[config.mk]
export PLATFORM = ihp-sg13g2
export DESIGN_NAME = relock_controller
export DESIGN_NICKNAME = d
export VERILOG_FILES = /design/src/rtl/relock_controller_pkg.sv /design/src/rtl/relock_controller_boxcar_avg.sv /design/src/rtl/relock_controller.sv
export SDC_FILE = /design/constraint.sdc
export NUM_CORES = 1
export LEC_CHECK = 0
export BUFFER_PORTS_ARGS = -buffer_cell sg13g2_buf_2
export CORE_ASPECT_RATIO = 0.75
export CORE_UTILIZATION = 59
export CTS_CLUSTER_SIZE = 8
export DETAILED_ROUTE_END_ITERATION = 10
export PLACE_DENSITY = 0.82
export SLEW_MARGIN = 20
export SYNTH_ARGS = -nofsm -noshare
export SYNTH_HDL_FRONTEND = slang
export SYNTH_HIERARCHICAL = 1
export SYNTH_SLANG_ARGS = --single-unit
[constraint.sdc]
create_clock -name clk_in -period 2.3 [get_ports clk_in]
set_input_delay 0 -clock clk_in [delete_from_list [all_inputs] [get_ports clk_in]]
set_output_delay 0 -clock clk_in [all_outputs]
set_load 0.02 [all_outputs]
[src/rtl/relock_controller_pkg.sv]
// Shared state encodings and constants for the relock supervisor.
package relock_controller_pkg;

  localparam logic [1:0] ST_UNLOCKED = 2'd0;
  localparam logic [1:0] ST_ACQUIRE  = 2'd1;
  localparam logic [1:0] ST_LOCKED   = 2'd2;
  localparam logic [1:0] ST_ILLEGAL  = 2'd3;

  localparam logic [15:0] RELOCK_SAT = 16'hFFFF;

  // Release threshold may never sit above the acquire threshold.
  function automatic logic signed [15:0] smin16(input logic signed [15:0] a,
                                                input logic signed [15:0] b);
    return (a < b) ? a : b;
  endfunction

endpackage

[src/rtl/relock_controller_boxcar_avg.sv]
// Boxcar mean of the last 2^AVG_LOG2 signed samples; buffer and sum start at zero,
// so the mean ramps up from 0 after reset. Output is registered (one cycle).
module relock_boxcar_avg #(
  parameter int AVG_LOG2 = 4
) (
  input  logic               clk_in,
  input  logic               rst_in,
  input  logic signed [15:0] sample_in,
  output logic signed [15:0] mean_out
);

  localparam int N     = 1 << AVG_LOG2;
  localparam int SUM_W = 16 + AVG_LOG2;

  logic [N-1:0][15:0]       buf_q, buf_d;
  logic signed [SUM_W-1:0]  sum_q, sum_d, shifted;
  logic signed [15:0]       mean_q, mean_d;

  always_comb begin
    buf_d   = {buf_q[N-2:0], sample_in};
    sum_d   = sum_q + SUM_W'(sample_in) - SUM_W'($signed(buf_q[N-1]));
    shifted = sum_d >>> AVG_LOG2;
    mean_d  = shifted[15:0];
  end

  always_ff @(posedge clk_in) begin
    if (rst_in) begin
      buf_q  <= '0;
      sum_q  <= '0;
      mean_q <= '0;
    end else begin
      buf_q  <= buf_d;
      sum_q  <= sum_d;
      mean_q <= mean_d;
    end
  end

  assign mean_out = mean_q;

endmodule

[src/rtl/relock_controller.sv]
// Lock-state supervisor: hysteresis thresholds with confirm/dropout timers driving PID
// enable, sweep hold, status and a saturating lock-loss counter. Define RELOCK_AVG_EN
// to compare a boxcar mean instead of the raw sample (one extra cycle of latency).
module relock_controller
  import relock_controller_pkg::*;
#(
  parameter int CONFIRM_CYCLES = 100_000_000,
  parameter int DROP_CYCLES    = 16,
  parameter int CNT_W          = 28,
  parameter int AVG_LOG2       = 4
) (
  input  logic               clk_in,
  input  logic               rst_in,
  input  logic               enable_in,
  input  logic signed [15:0] trans_in,
  input  logic signed [15:0] thr_hi_in,
  input  logic signed [15:0] thr_lo_in,
  output logic               pid_on_out,
  output logic               sweep_hold_out,
  output logic               locked_out,
  output logic               acquiring_out,
  output logic               unlocked_out,
  output logic [1:0]         state_out,
  output logic [15:0]        relock_count_out
);

  localparam int DROP_W = $clog2(DROP_CYCLES + 1);
  localparam logic [CNT_W-1:0]  CONF_LAST = CNT_W'(CONFIRM_CYCLES - 1);
  localparam logic [DROP_W-1:0] DROP_LAST = DROP_W'(DROP_CYCLES - 1);

  logic signed [15:0] sample_q, sample_d, cmp_val, thr_lo_eff;
  logic [1:0]         state_q, state_d;
  logic [CNT_W-1:0]   conf_q, conf_d;
  logic [DROP_W-1:0]  drop_q, drop_d;
  logic [15:0]        relock_q, relock_d;
  logic               pid_on_q, pid_on_d, locked_q, locked_d;
  logic               acq_q, acq_d, unl_q, unl_d;
  logic               above_hi, below_lo;

`ifdef RELOCK_AVG_EN
  relock_boxcar_avg #(.AVG_LOG2(AVG_LOG2)) u_avg (
    .clk_in    (clk_in),
    .rst_in    (rst_in),
    .sample_in (sample_q),
    .mean_out  (cmp_val)
  );
`else
  assign cmp_val = sample_q;
`endif

  assign thr_lo_eff = smin16(thr_lo_in, thr_hi_in);
  assign above_hi   = cmp_val >= thr_hi_in;
  assign below_lo   = cmp_val < thr_lo_eff;

  always_comb begin
    sample_d = trans_in;
    state_d  = state_q;
    conf_d   = conf_q;
    drop_d   = drop_q;
    relock_d = relock_q;
    if (!enable_in) begin
      state_d = ST_UNLOCKED;
      conf_d  = '0;
      drop_d  = '0;
    end else begin
      case (state_q)
        ST_UNLOCKED: begin
          conf_d = '0;
          drop_d = '0;
          if (above_hi) state_d = ST_ACQUIRE;
        end
        ST_ACQUIRE: begin
          if (below_lo) begin
            state_d = ST_UNLOCKED;
            conf_d  = '0;
          end else if (conf_q == CONF_LAST) begin
            state_d = ST_LOCKED;
            conf_d  = '0;
            drop_d  = '0;
          end else begin
            conf_d = conf_q + 1'b1;
          end
        end
        ST_LOCKED: begin
          if (!below_lo) begin
            drop_d = '0;
          end else if (drop_q == DROP_LAST) begin
            state_d  = ST_UNLOCKED;
            drop_d   = '0;
            conf_d   = '0;
            relock_d = (relock_q == RELOCK_SAT) ? relock_q : relock_q + 1'b1;
          end else begin
            drop_d = drop_q + 1'b1;
          end
        end
        default: begin
          state_d = ST_UNLOCKED;
          conf_d  = '0;
          drop_d  = '0;
        end
      endcase
    end
    // Status flops follow the next state so outputs change on the same edge as state.
    pid_on_d = (state_d == ST_ACQUIRE) || (state_d == ST_LOCKED);
    locked_d = state_d == ST_LOCKED;
    acq_d    = state_d == ST_ACQUIRE;
    unl_d    = state_d == ST_UNLOCKED;
  end

  always_ff @(posedge clk_in) begin
    if (rst_in) begin
      sample_q <= '0;
      state_q  <= ST_UNLOCKED;
      conf_q   <= '0;
      drop_q   <= '0;
      relock_q <= '0;
      pid_on_q <= 1'b0;
      locked_q <= 1'b0;
      acq_q    <= 1'b0;
      unl_q    <= 1'b1;
    end else begin
      sample_q <= sample_d;
      state_q  <= state_d;
      conf_q   <= conf_d;
      drop_q   <= drop_d;
      relock_q <= relock_d;
      pid_on_q <= pid_on_d;
      locked_q <= locked_d;
      acq_q    <= acq_d;
      unl_q    <= unl_d;
    end
  end

  assign pid_on_out       = pid_on_q;
  assign sweep_hold_out   = pid_on_q;
  assign locked_out       = locked_q;
  assign acquiring_out    = acq_q;
  assign unlocked_out     = unl_q;
  assign state_out        = state_q;
  assign relock_count_out = relock_q;

endmodule

# Word-level counts from Yosys, hierarchy flattened
# Index checks and enable logic that the tools add are counted.
dict set report word_totals {
  reg_bits 71
  input_bits 51
  output_inout_bits 23
  elab_cells 53
}
dict set report classes {
  n_addsub 3
  magnitude_cmp 3
  n_eq_ne 11
  muxes 18
  bitwise_logic 2
  reduce_logical 7
}
# cell count
set ops {}
lappend ops {{28-bit 2-to-1 mux} 4}
lappend ops {{28-bit one-hot mux with 2 select lines} 1}
lappend ops {{16-bit < comparator} 2}
lappend ops {{28-bit by 1-bit adder with 28-bit output (second input constant)} 1}
lappend ops {{28-bit by 27-bit equality test with 1-bit output (second input constant)} 1}
lappend ops {{5-bit 2-to-1 mux} 4}
lappend ops {{16-bit by 1-bit adder with 16-bit output (second input constant)} 1}
lappend ops {{16-bit equality test (second input constant)} 1}
lappend ops {{16-bit >= comparator} 1}
lappend ops {{16-bit 2-to-1 mux} 1}
lappend ops {{2-bit 2-to-1 mux} 6}
lappend ops {{5-bit one-hot mux with 2 select lines} 1}
lappend ops {{2-bit inequality test (second input constant)} 4}
lappend ops {{2-bit one-hot mux with 3 select lines} 1}
lappend ops {{5-bit by 1-bit adder with 5-bit output (second input constant)} 1}
lappend ops {{5-bit by 4-bit equality test with 1-bit output (second input constant)} 1}
lappend ops {{5-bit AND reduction} 1}
lappend ops {{2-bit by 1-bit equality test with 1-bit output (second input constant)} 2}
lappend ops {{2-bit equality test (second input constant)} 2}
lappend ops {{2-bit zero test} 2}
lappend ops {{2-bit AND reduction} 2}
lappend ops {{1-bit NOT} 2}
lappend ops {{2-bit OR reduction} 1}
lappend ops {{1-bit logical OR} 1}

# Longest topological paths before layout
# Gate-level depths: netlist of run 1.
dict set report depth {
  depth_word 8
  ltp_mapped 15
  depth_no_buf 11
}

# Least setup slack after synthesis of run 1
# Ideal clock, no wire load.
dict set report synth_timing {
  kind {register -> register}
  from {register relock_q[1] (netlist: relock_count_out[1])}
  to {register relock_q[0] (netlist: relock_count_out[0])}
  setup_time_ps 124
  arrival_time_ps 1754
  required_time_ps 2176
  setup_slack_ps 423
  stages_incl_launch_ff 14
  n_path_buf 2
  synth_period_minus_slack_ps 1877
  path_cell_list {dfrbpq_1 > and4_1 > nand4_1 > nor3_1 > and3_1 > nand3_1 > inv_1 > nand4_1 > and3_1 > nand4_1 > buf_4 > buf_4 > xnor2_1 > nor2_1}
}
dict set report synth_via {
  elab_chain_cells 3
}
# item line_no
set synth_lines {}
lappend synth_lines {{from (decl)} relock_controller.sv:35} ;# logic [15:0] relock_q, relock_d;
lappend synth_lines {{from (signal assigned)} relock_controller.sv:126} ;# relock_q <= relock_d;
lappend synth_lines {{16-bit equality test} relock_controller.sv:91} ;# relock_d = (relock_q == RELOCK_SAT) ? relock_q : relock_q + 1'b1;
lappend synth_lines {{1-bit NOT (no line)} -}
lappend synth_lines {{5-bit AND reduction (no line)} -}
# No other way between the ends.
# A chain may end at the register's enable or synchronous reset.

# Final worst setup path of run 1
dict set report layout_timing {
  from {register sample_q[2] (netlist: cmp_val[2])}
  to {register conf_q[8]}
}
dict set report layout_via {
  elab_chain_cells 3
  word_cells_on_any_way 5
  cone_classes {order compare (1); eq/ne (1); mux (2); reduce/logical (1)}
}
# item line_no
set layout_lines {}
lappend layout_lines {{from (decl)} relock_controller.sv:31} ;# logic signed [15:0] sample_q, sample_d, cmp_val, thr_lo_eff;
lappend layout_lines {{from (signal assigned)} relock_controller.sv:122} ;# sample_q <= sample_d;
lappend layout_lines {{16-bit < comparator *} relock_controller.sv:53} ;# assign below_lo = cmp_val < thr_lo_eff;
lappend layout_lines {{28-bit 2-to-1 mux or 2-bit inequality test (tied branches)} -}
lappend layout_lines {{28-bit one-hot mux with 2 select lines or 2-bit AND reduction (tied branches)} -}
lappend layout_lines {{to (signal assigned)} relock_controller.sv:124} ;# conf_q <= conf_d;
lappend layout_lines {{to (decl)} relock_controller.sv:33} ;# logic [CNT_W-1:0] conf_q, conf_d;
# Every way passes the cells marked *; elsewhere a longest branch is shown, timed or not.

==> results.cfg, run 1 <==
[finish]
drive_gt1_share_pct = 13.0
num_antenna_cells = 0
final_nets = 867
final_cells = 825
syn_to_final_growth_pct = 26.5
final_util_pct = 76.6

[run_status]
violations = max-fanout violations
status = finished, violations left

[job]
cap_violations = 0

[detailed_routing]
wl_per_cell_um = 23.5
route.metal4.wl_mm = 1.40
finalWirelength_mm = 19.4
dr_wl_metal3_mm = 8.10
viasPerCell = 6.21
drc = 0
postRouteAntennaNets = 0
firstDrtPassIters = 5
wl_metal2_mm = 9.83
via_count = 5126
drt-initial-drc-count = 446

[logic_synthesis]
synth_seq_cells = 69
netlist_instances = 632
synth.distinct_cells = 35
synthXorXnorAreaFrac_pct = 2.03
syn_area_um2 = 8570
synth_comb_area_leader = simple AND/OR/NAND/NOR gates
yosys.area_share.simple_pct = 32.9
muxShareOfSynthArea_pct = 1.48
synth-seq-area-share_pct = 39.4
yosysWarnings = 3
synth_compound_area_share_pct = 16.9
synth-main-ff-cell = dfrbpq_1
avgSynthCellArea_um2 = 13.6

[clock_network]
htreeDepth = 4
insertion_delay_ns = 0.29
cts_made_buffers = 17
root_buffer = buf_8
clockBufferDepth = 2
cts_sinks = 69
clk_pin_slew_ns = 0.03
cts_tree = done

[sta]
period_share_pct = 95.9
drv_slew = 0
clock_skew_ns = 0.00393
drv_fanout = 1
hold_violations = 0
fin_crit_ns = 2.21
setup_tns_ns = 0
rsz0062_at_grt = no
tightest_slew_ns = 0.312
max_freq_mhz = 453
relSlewSlack_pct = 87.5
finalSetupViolCount = 0

[grt]
grt_start_max_net_pins = 17
antenna_found_initial = 0
track_usage_pct = 11.0
grt_pass1_vias = 4946
grt_pass1_wl_mm = 31.2
overflow = 0

[power]
p_leak_uw = 0.277
irDropWorstVdd_uv = 5320
powerDensity_nw_per_um2 = 314

[floorplan]
start_util_pct = 60.5
n_tap_cell = 0
die-area_um2 = 24300
io_pins = 74
fp-row-count = 27
die_h_um = 139
die_w_um = 174
core_um2 = 14200

[placed_design]
io_buffers = 73
hpwl_mm = 14.5
numPlacedInstances = 776
place_congestion = 0.497

[setup_path]
r2r-start = cmp_val[2]$_SDFF_PP0_
crit_path_end_kind = flop
startpoint_type = flop
cp.required_ns = 2.45
criticalPathCategory = reg -> reg
crit_start = cmp_val[2]$_SDFF_PP0_
cp_max_fo = 7
crit_arrival_ns = 2.36

[worst_hold_path]
min_from = enable_in
min_path_type = in -> reg
## metal layers
metal | up-vias | GRT usage [%] | part of all wire [%]
Metal4 | 4 | 0.910 | 7.2
Metal1 | 2558 | - | -
Metal3 | 258 | 16.2 | 42
Metal5 | - | 0 | 0.13
Metal2 | 2306 | 28.5 | 51
## where the power goes
part | internal [uW] | switching [uW] | total (uW)
sequential | 1640 | 12.7 | 1650
combinational | 111 | 144 | 255
clock | 1050 | 441 | 1490
## worst paths after layout
path / depth (start not counted) / slack [ns] / end
min: 4 / 0.06 / conf_q[23]$_SDFFE_PP0P_
max reg2reg: 13 / 0.09 / conf_q[8]$_SDFFE_PP0P_
max: 13 / 0.09 / conf_q[8]$_SDFFE_PP0P_
min reg2reg: 2 / 0.30 / drop_q[4]$_SDFFE_PP0P_
## cell families (layout without fill, tap and decap cells)
| family | Yosys count | count (layout) |
|---|---|---|
| mux | 7 | 7 |
| compound gates | 143 | 143 |
| other cells | 1 | 69 |
| simple gates | 305 | 305 |
| xor+xnor | 12 | 12 |
| buf+inv | 95 | 220 |
| flops | 69 | 69 |
## worst max-delay path, stage by stage (launching register included)
cell and delay, ns:
dfrbpq_1 0.21, inv_1 0.07, a221oi_1 0.18, a221oi_1 0.17, or2_1 0.14, a221oi_1 0.19, nand3_1 0.12, a22oi_1 0.10
nand4_1 0.15, buf_1 0.16, a21oi_2 0.20, buf_1 0.19, a22oi_1 0.09, o21ai_1 0.11
## cells in the mapped netlist, drive strengths merged (9+ instances only)
library cell	n	area [um2]
nor2	30	225
nor4	17	196
nand3	26	236
nand4	22	240
and3	10	127
nor3	37	343
a21oi	36	343
dfrbpq	69	3380
or2	11	99.8
a22oi	10	108
nand2b	26	236
o21ai	73	662
and2	9	81.6
or3	9	114
nor2b	41	372
a21o	9	114
buf	28	247
inv	67	365
a221oi	15	218
nand2	57	421
## metrics by stage
| stage | total power, uW | hold WS, ns | setup slack (ns) | cell area (um2) |
|---|---|---|---|---|
| floorplan | 1810 | 0.0901 | 0.423 | 9060 |
| finish | 3400 | 0.0626 | 0.0934 | 10800 |
| detailed placement | 1890 | 0.155 | 0.00987 | 9700 |
| global route | 3510 | 0.0764 | 0.00248 | 10800 |
| global placement | 1880 | 0.154 | 0.113 | 9700 |
| CTS | 3410 | 0.0531 | 0.0778 | 10800 |
## area by class of cell
cell class	instances	area, um2
multi-input cells	467	4580
clock buffers	17	749
inverters	67	365
flip-flops and latches	69	3380
fillers	630	3310
clock inverters	11	59.9
repair buffers	125	1210
tie cells	69	501
## sequential cells by signal, summed over array words and instances (netlist names)
| name | flops |
|---|---|
| relock_count_out | 16 |
| cmp_val | 16 |
| unlocked_out | 1 |
| drop_q | 5 |
| pid_on_out | 1 |
| conf_q | 28 |
| state_out | 2 |
## cells in the final DEF (no fill, tap or decap), drive strengths merged, types with 10 or more instances in the layout
master and n:
nand2 57, and3 10, nor2b 41, or2 11, o21ai 73, nor3 37, nand3 26, buf 125
a221oi 15, inv 78, a21oi 36, nor2 30, dlygate4sd3 17, tiehi 69, nor4 17, dfrbpq 69
nand4 22, a22oi 10, nand2b 26
## repair_timing
item                       CTS  global route
gates resized for setup      0             7
setup buffers                0             4
setup endpoints to repair    0            24
hold buffers                17             0
hold endpoints to repair    18             0
Note: power is estimated with default switching activity, not from simulation.
==> inputs of run 2 (changes only) <==
--- a/config.mk
+++ b/config.mk
@@ -7,10 +7,11 @@
 export LEC_CHECK = 0
 export BUFFER_PORTS_ARGS = -buffer_cell sg13g2_buf_2
 export CORE_ASPECT_RATIO = 0.75
-export CORE_UTILIZATION = 59
+export CORE_UTILIZATION = 60
+export CTS_BUF_LIST = sg13g2_buf_2
 export CTS_CLUSTER_SIZE = 8
 export DETAILED_ROUTE_END_ITERATION = 10
-export PLACE_DENSITY = 0.82
+export PLACE_DENSITY = 0.83
 export SLEW_MARGIN = 20
 export SYNTH_ARGS = -nofsm -noshare
 export SYNTH_HDL_FRONTEND = slang
==> results.cfg, run 2 (synthesized netlist as in run 1, its figures left out) <==
[sta]
drv_slew = 0
setup_tns_ns = 0
max_freq_mhz = 466
clock_skew_ns = 0.0299
tightest_slew_ns = 0.388
hold_violations = 0
relSlewSlack_pct = 84.5
drv_fanout = 1
period_share_pct = 93.3
fin_crit_ns = 2.15
finalSetupViolCount = 0
fin_ws_ns = 0.155

[finish]
final_nets = 871
most-common-layout-cells = buf_2, inv_1, o21ai_1
syn_to_final_growth_pct = 20.6
drive_gt1_share_pct = 13.0
largest_reg_flops = 28
final_common_cell = buf_2
num_antenna_cells = 0
final_util_pct = 73.8
top_register = conf_q

[grt]
grt_start_max_net_pins = 17
antenna_found_initial = 0
gr-usage-metal4_pct = 0.114
busiest_layer = Metal2
track_usage_pct = 10.7
metal2_usage_pct = 28.6
overflow = 0
grt_util_metal3_pct = 15.6
grt_pass1_vias = 4861
grt_pass1_wl_mm = 30.2

[clock_network]
htreeDepth = 4
root_buffer = buf_2
cts_made_buffers = 17
clk_pin_slew_ns = 0.07
cts_sinks = 69
clockBufferDepth = 2
cts_tree = done
insertion_delay_ns = 0.35

[detailed_routing]
drt-initial-drc-count = 469
finalWirelength_mm = 18.6
drc = 0
wl_per_cell_um = 22.5
via_count = 5111
viasPerCell = 6.17
postRouteAntennaNets = 0
firstDrtPassIters = 5

[floorplan]
die_w_um = 173
core_um2 = 14000
die_h_um = 138
io_pins = 74
fp-row-count = 27
n_tap_cell = 0
start_util_pct = 61.2
die-area_um2 = 24000

[placed_design]
hpwl_mm = 14.4
post-place-ws_ns = 0.0781
io_buffers = 73
place_congestion = 0.499

[setup_path]
startpoint_type = flop
reg2reg_depth = 15
cp.required_ns = 2.51
criticalPathCategory = reg -> reg
crit_start = cmp_val[2]$_SDFF_PP0_
crit_arrival_ns = 2.35
crit_path_end_kind = flop
r2r-end = conf_q[8]$_SDFFE_PP0P_
r2r-start = cmp_val[2]$_SDFF_PP0_
cp_max_fo = 6
rrSetupSlack_ns = 0.15

[worst_hold_path]
min_to = pid_on_out$_SDFF_PP0_
hold_depth = 5
min_from = thr_hi_in[15]
min_path_type = in -> reg

[power]
combPwrFrac_pct = 11.0
seqPwrFrac_pct = 69.4
irDropWorstVdd_uv = 3640
powerDensity_nw_per_um2 = 228
p_leak_uw = 0.280
p_sw_share_pct = 19.5
clkPwrFrac_pct = 19.6
power.internal_uw = 1900
p_sw_uw = 459

[run_status]
violations = max-fanout violations
status = finished, violations left

[job]
cap_violations = 0
[run 2: cell types whose count changed in the layout (fill, tap and decap cells not counted), sizes merged]
cell / delta
dlygate4sd3: +4
[run 2: routing by layer]
| metal | wire length, um | part of all wire [%] |
|---|---|---|
| Metal4 | 1070 | 5.7 |
| Metal5 | 63 | 0.34 |
| Metal3 | 7640 | 41 |
| Metal2 | 9870 | 53 |
[run 2: repair_timing]
item                                    4_1_cts  5_1_grt
gates resized for setup                       0        5
setup buffers                                 0        5
endpoints found under the hold margin        22        0
hold buffers                                 21        0
endpoints found under the setup margin        0       38
[run 2: worst max path at each step]
| stage | to | depth (start not counted) | slack (ns) |
|---|---|---|---|
| finish | conf_q[8]$_SDFFE_PP0P_ | 15 | 0.15 |
| CTS | relock_count_out[8]$_SDFFE_PP0P_ | 13 | 0.05 |
| floorplan | relock_count_out[0]$_SDFFE_PP0P_ | 13 | 0.42 |
| global route | conf_q[2]$_SDFFE_PP0P_ | 15 | -0.002 |
| global placement | relock_count_out[6]$_SDFFE_PP0P_ | 13 | 0.10 |
| detailed placement | relock_count_out[2]$_SDFFE_PP0P_ | 13 | 0.08 |
[run 2: area by class of cell]
| cell class | instances | area (um2) |
|---|---|---|
| multi-input cells | 467 | 4580 |
| fillers | 671 | 3670 |
| flip-flops and latches | 69 | 3380 |
| repair buffers | 129 | 1300 |
| tie cells | 69 | 501 |
| inverters | 67 | 365 |
| clock buffers | 17 | 154 |
| clock inverters | 11 | 59.9 |
[run 2: critical path, stage by stage, from the launching register on]
cell      delay (ns)
dfrbpq_1        0.21
inv_1           0.07
a221oi_1        0.16
a221oi_1        0.15
buf_1           0.11
o21ai_1         0.13
a21o_1          0.13
nand3_1         0.08
a22oi_1         0.09
nand4_1         0.14
buf_4           0.12
buf_1           0.14
a21oi_2         0.16
buf_2           0.15
nand4_1         0.12
o21ai_1         0.06
[run 2: power groups by stage]
stage          logic (uW)  registers (uW)  clock network (uW)
2_1_floorplan         148            1660                   0
3_3_place_gp          217            1670                   0
3_5_place_dp          224            1670                   0
4_1_cts               248            1640                 467
5_1_grt               286            1630                 521
6_report              259            1640                 462
[run 2: metrics by stage]
stage | hold slack (ns) | instance area, um2 | power (uW) | instances
after floorplan | 0.0901 | 9060 | 1810 | 700
after detailed placement | 0.154 | 9710 | 1890 | 776
after global placement | 0.154 | 9710 | 1880 | 776
after CTS | 0.0372 | 10300 | 2350 | 825
final | 0.0434 | 10300 | 2360 | 829
after global routing | 0.0254 | 10300 | 2440 | 829
==> inputs of run 3 (changes only) <==
--- a/config.mk
+++ b/config.mk
@@ -5,9 +5,10 @@
 export SDC_FILE = /design/constraint.sdc
 export NUM_CORES = 1
 export LEC_CHECK = 0
+export ABC_AREA = 1
 export BUFFER_PORTS_ARGS = -buffer_cell sg13g2_buf_2
 export CORE_ASPECT_RATIO = 0.75
-export CORE_UTILIZATION = 60
+export CORE_UTILIZATION = 59
 export CTS_BUF_LIST = sg13g2_buf_2
 export CTS_CLUSTER_SIZE = 8
 export DETAILED_ROUTE_END_ITERATION = 10
==> results.cfg, run 3 <==
[run_status]
status = finished, violations left
violations = max-fanout violations

[finish]
largest_reg_flops = 28
top_register = conf_q
syn_to_final_growth_pct = 24.7
most-common-layout-cells = nand2_1, buf_2, inv_1
drive_gt1_share_pct = 17.6
final_nets = 839
final_common_cell = nand2_1
num_antenna_cells = 0

[sta]
fin_crit_ns = 2.23
tightest_slew_ns = 0.238
drv_fanout = 1
fin_ws_ns = 0.0658
period_share_pct = 97.1
finalSetupViolCount = 0
relSlewSlack_pct = 90.5
worst_hold_slack_ns = 0.159
drv_slew = 0
hold_violations = 0
rsz0062_at_grt = yes
clock_skew_ns = 0.00969
max_freq_mhz = 448

[logic_synthesis]
yosysWarnings = 3
synth_top_area_share_pct = 43.5
synth_commonest_cells = nand2_1, dfrbpq_1, inv_1, a21oi_1, nor2_1
synth_seq_cells = 69
netlist_instances = 577
yosys-top-cells-area = dfrbpq_1, nand2_1, a21oi_1, inv_1, xnor2_1
syn_area_um2 = 7760
synth.most_common_cell = nand2_1
avgSynthCellArea_um2 = 13.5
synth_top_area_cell = dfrbpq_1
synth-seq-area-share_pct = 43.5
synth.distinct_cells = 35
synth-main-ff-cell = dfrbpq_1

[floorplan]
core_um2 = 12500
die-area_um2 = 22500
die_h_um = 134
die_w_um = 167
fp-row-count = 25
start_util_pct = 62.2
io_pins = 74
n_tap_cell = 0

[detailed_routing]
viasPerCell = 5.39
postRouteAntennaNets = 0
wl_per_cell_um = 19.4
drt-initial-drc-count = 305
drc = 0
via_count = 4296
finalWirelength_mm = 15.5
firstDrtPassIters = 5

[power]
p_leak_uw = 0.223
irDropWorstVdd_uv = 8500
power_uw = 2280
powerDensity_nw_per_um2 = 236

[setup_path]
crit_path_end_kind = flop
r2r-start = conf_q[0]$_SDFFE_PP0P_
crit_path_top_delay_cell = dfrbpq_2
rrSetupSlack_ns = 0.07
critPathMaxStageDelay_ns = 0.22
cp.required_ns = 2.50
crit_arrival_ns = 2.43
reg2reg_depth = 23
startpoint_type = flop
cpMostUsedCell = nand2_2
criticalPathCategory = reg -> reg
r2r-end = conf_q[23]$_SDFFE_PP0P_
cp_max_fo = 4
worstPathCellList = nand2_2 -> nor2b_2 -> nand2_2 -> nor2b_2 -> nand2_2 -> nor2b_2 -> nand2_2 -> inv_2 -> nand2_2 -> nor2b_2 -> nand2_2 -> nor2_2 -> nand2_2 -> nor2_2 -> nand2b_2 -> nand3b_1 -> nor2_2 -> nand3_1 -> buf_2 -> buf_1 -> o21ai_1 -> nand3_1 -> a21oi_1

[clock_network]
htreeDepth = 4
cts_tree = done
clk_pin_slew_ns = 0.06
cts_sinks = 69
clockBufferDepth = 2
insertion_delay_ns = 0.32
cts_made_buffers = 17
root_buffer = buf_2

[placed_design]
io_buffers = 73
place_congestion = 0.485
post-place-ws_ns = -0.0259
hpwl_mm = 11.7

[grt]
grt_pass1_wl_mm = 24.5
grt_start_max_net_pins = 17
antenna_found_initial = 0
grt_pass1_vias = 4272
track_usage_pct = 9.32
overflow = 0

[worst_hold_path]
min_to = state_out[0]$_SDFF_PP0_
hold_depth = 6
min_from = thr_hi_in[15]
min_path_type = in -> reg

[job]
cap_violations = 0
run 3: cell count changes in the layout (fill, tap and decap cells not counted), sizes merged, moves of 16 or more:
| cell | delta |
|---|---|
| a21oi | +18 |
| nand4 | -18 |
| nor3 | -29 |
| nand2 | +100 |
| buf | +16 |
| o21ai | -53 |
| nand2b | -17 |
run 3: kinds of logic (layout without fill, tap and decap cells):
logic type	Yosys count	count (layout)	synth area share, %
DFF	69	69	43.5
AOI/OAI and AO/OA	98	98	12.2
xor gates and xnor gates	31	31	5.80
other	1	69	0.0935
and+or+nand+nor	290	290	30.8
buffers and inverters	88	240	7.53
run 3: layout make-up:
type                    instances  area, um2
inverters                      70        394
repair buffers                142       1350
tie cells                      69        501
fillers                       571       2790
clock inverters                11       59.9
flip-flops and latches         69       3390
clock buffers                  17        154
multi-input cells             419       3830
run 3: repair_timing:
action | CTS | global route
pin swaps | 0 | 8
hold endpoints to repair | 21 | 0
setup buffers | 7 | 25
endpoints found under the setup margin | 5 | 43
gates resized for setup | 2 | 19
hold buffers | 18 | 0
run 3: layer usage:
layer | wire (um) | GRT usage (%) | up-vias
Metal5 | 21 | 0 | -
Metal4 | 989 | 0.627 | 2
Metal3 | 6160 | 13.6 | 150
Metal2 | 8310 | 24.7 | 1887
Metal1 | - | - | 2257
run 3: per-stage QoR:
step                instance area [um2]  util [%]  instances  setup TNS (ns)
floorplan                          8260         -        645               0
global placement                   8870      71.1        719               0
detailed placement                 8870      71.1        719         -0.0615
CTS                                9430      75.6        772               0
global route                       9680      77.6        797          -0.571
finish                             9680      77.6        797               0
run 3: worst max path at each step:
stage / end / startpoint
4_1_cts: conf_q[22]$_SDFFE_PP0P_ / conf_q[0]$_SDFFE_PP0P_
6_report: conf_q[23]$_SDFFE_PP0P_ / conf_q[0]$_SDFFE_PP0P_
3_5_place_dp: conf_q[22]$_SDFFE_PP0P_ / conf_q[0]$_SDFFE_PP0P_
5_1_grt: conf_q[24]$_SDFFE_PP0P_ / conf_q[0]$_SDFFE_PP0P_
2_1_floorplan: conf_q[27]$_SDFFE_PP0P_ / conf_q[0]$_SDFFE_PP0P_
3_3_place_gp: conf_q[27]$_SDFFE_PP0P_ / conf_q[0]$_SDFFE_PP0P_
run 3: worst max-delay path: cells and delay by family, from the launching register on:
family / cells / cell delay, ns
buffers and inverters: 3 / 0.26
AND/OR/NAND/NOR: 18 / 1.47
AO/OA/AOI/OAI: 2 / 0.16
flip-flops: 1 / 0.22
run 3: report_power, final:
part	switching, uW	total, uW	internal (uW)
clock network	278	436	158
registers	8.01	1630	1630
logic	120	210	89.9
total	406	2280	1870
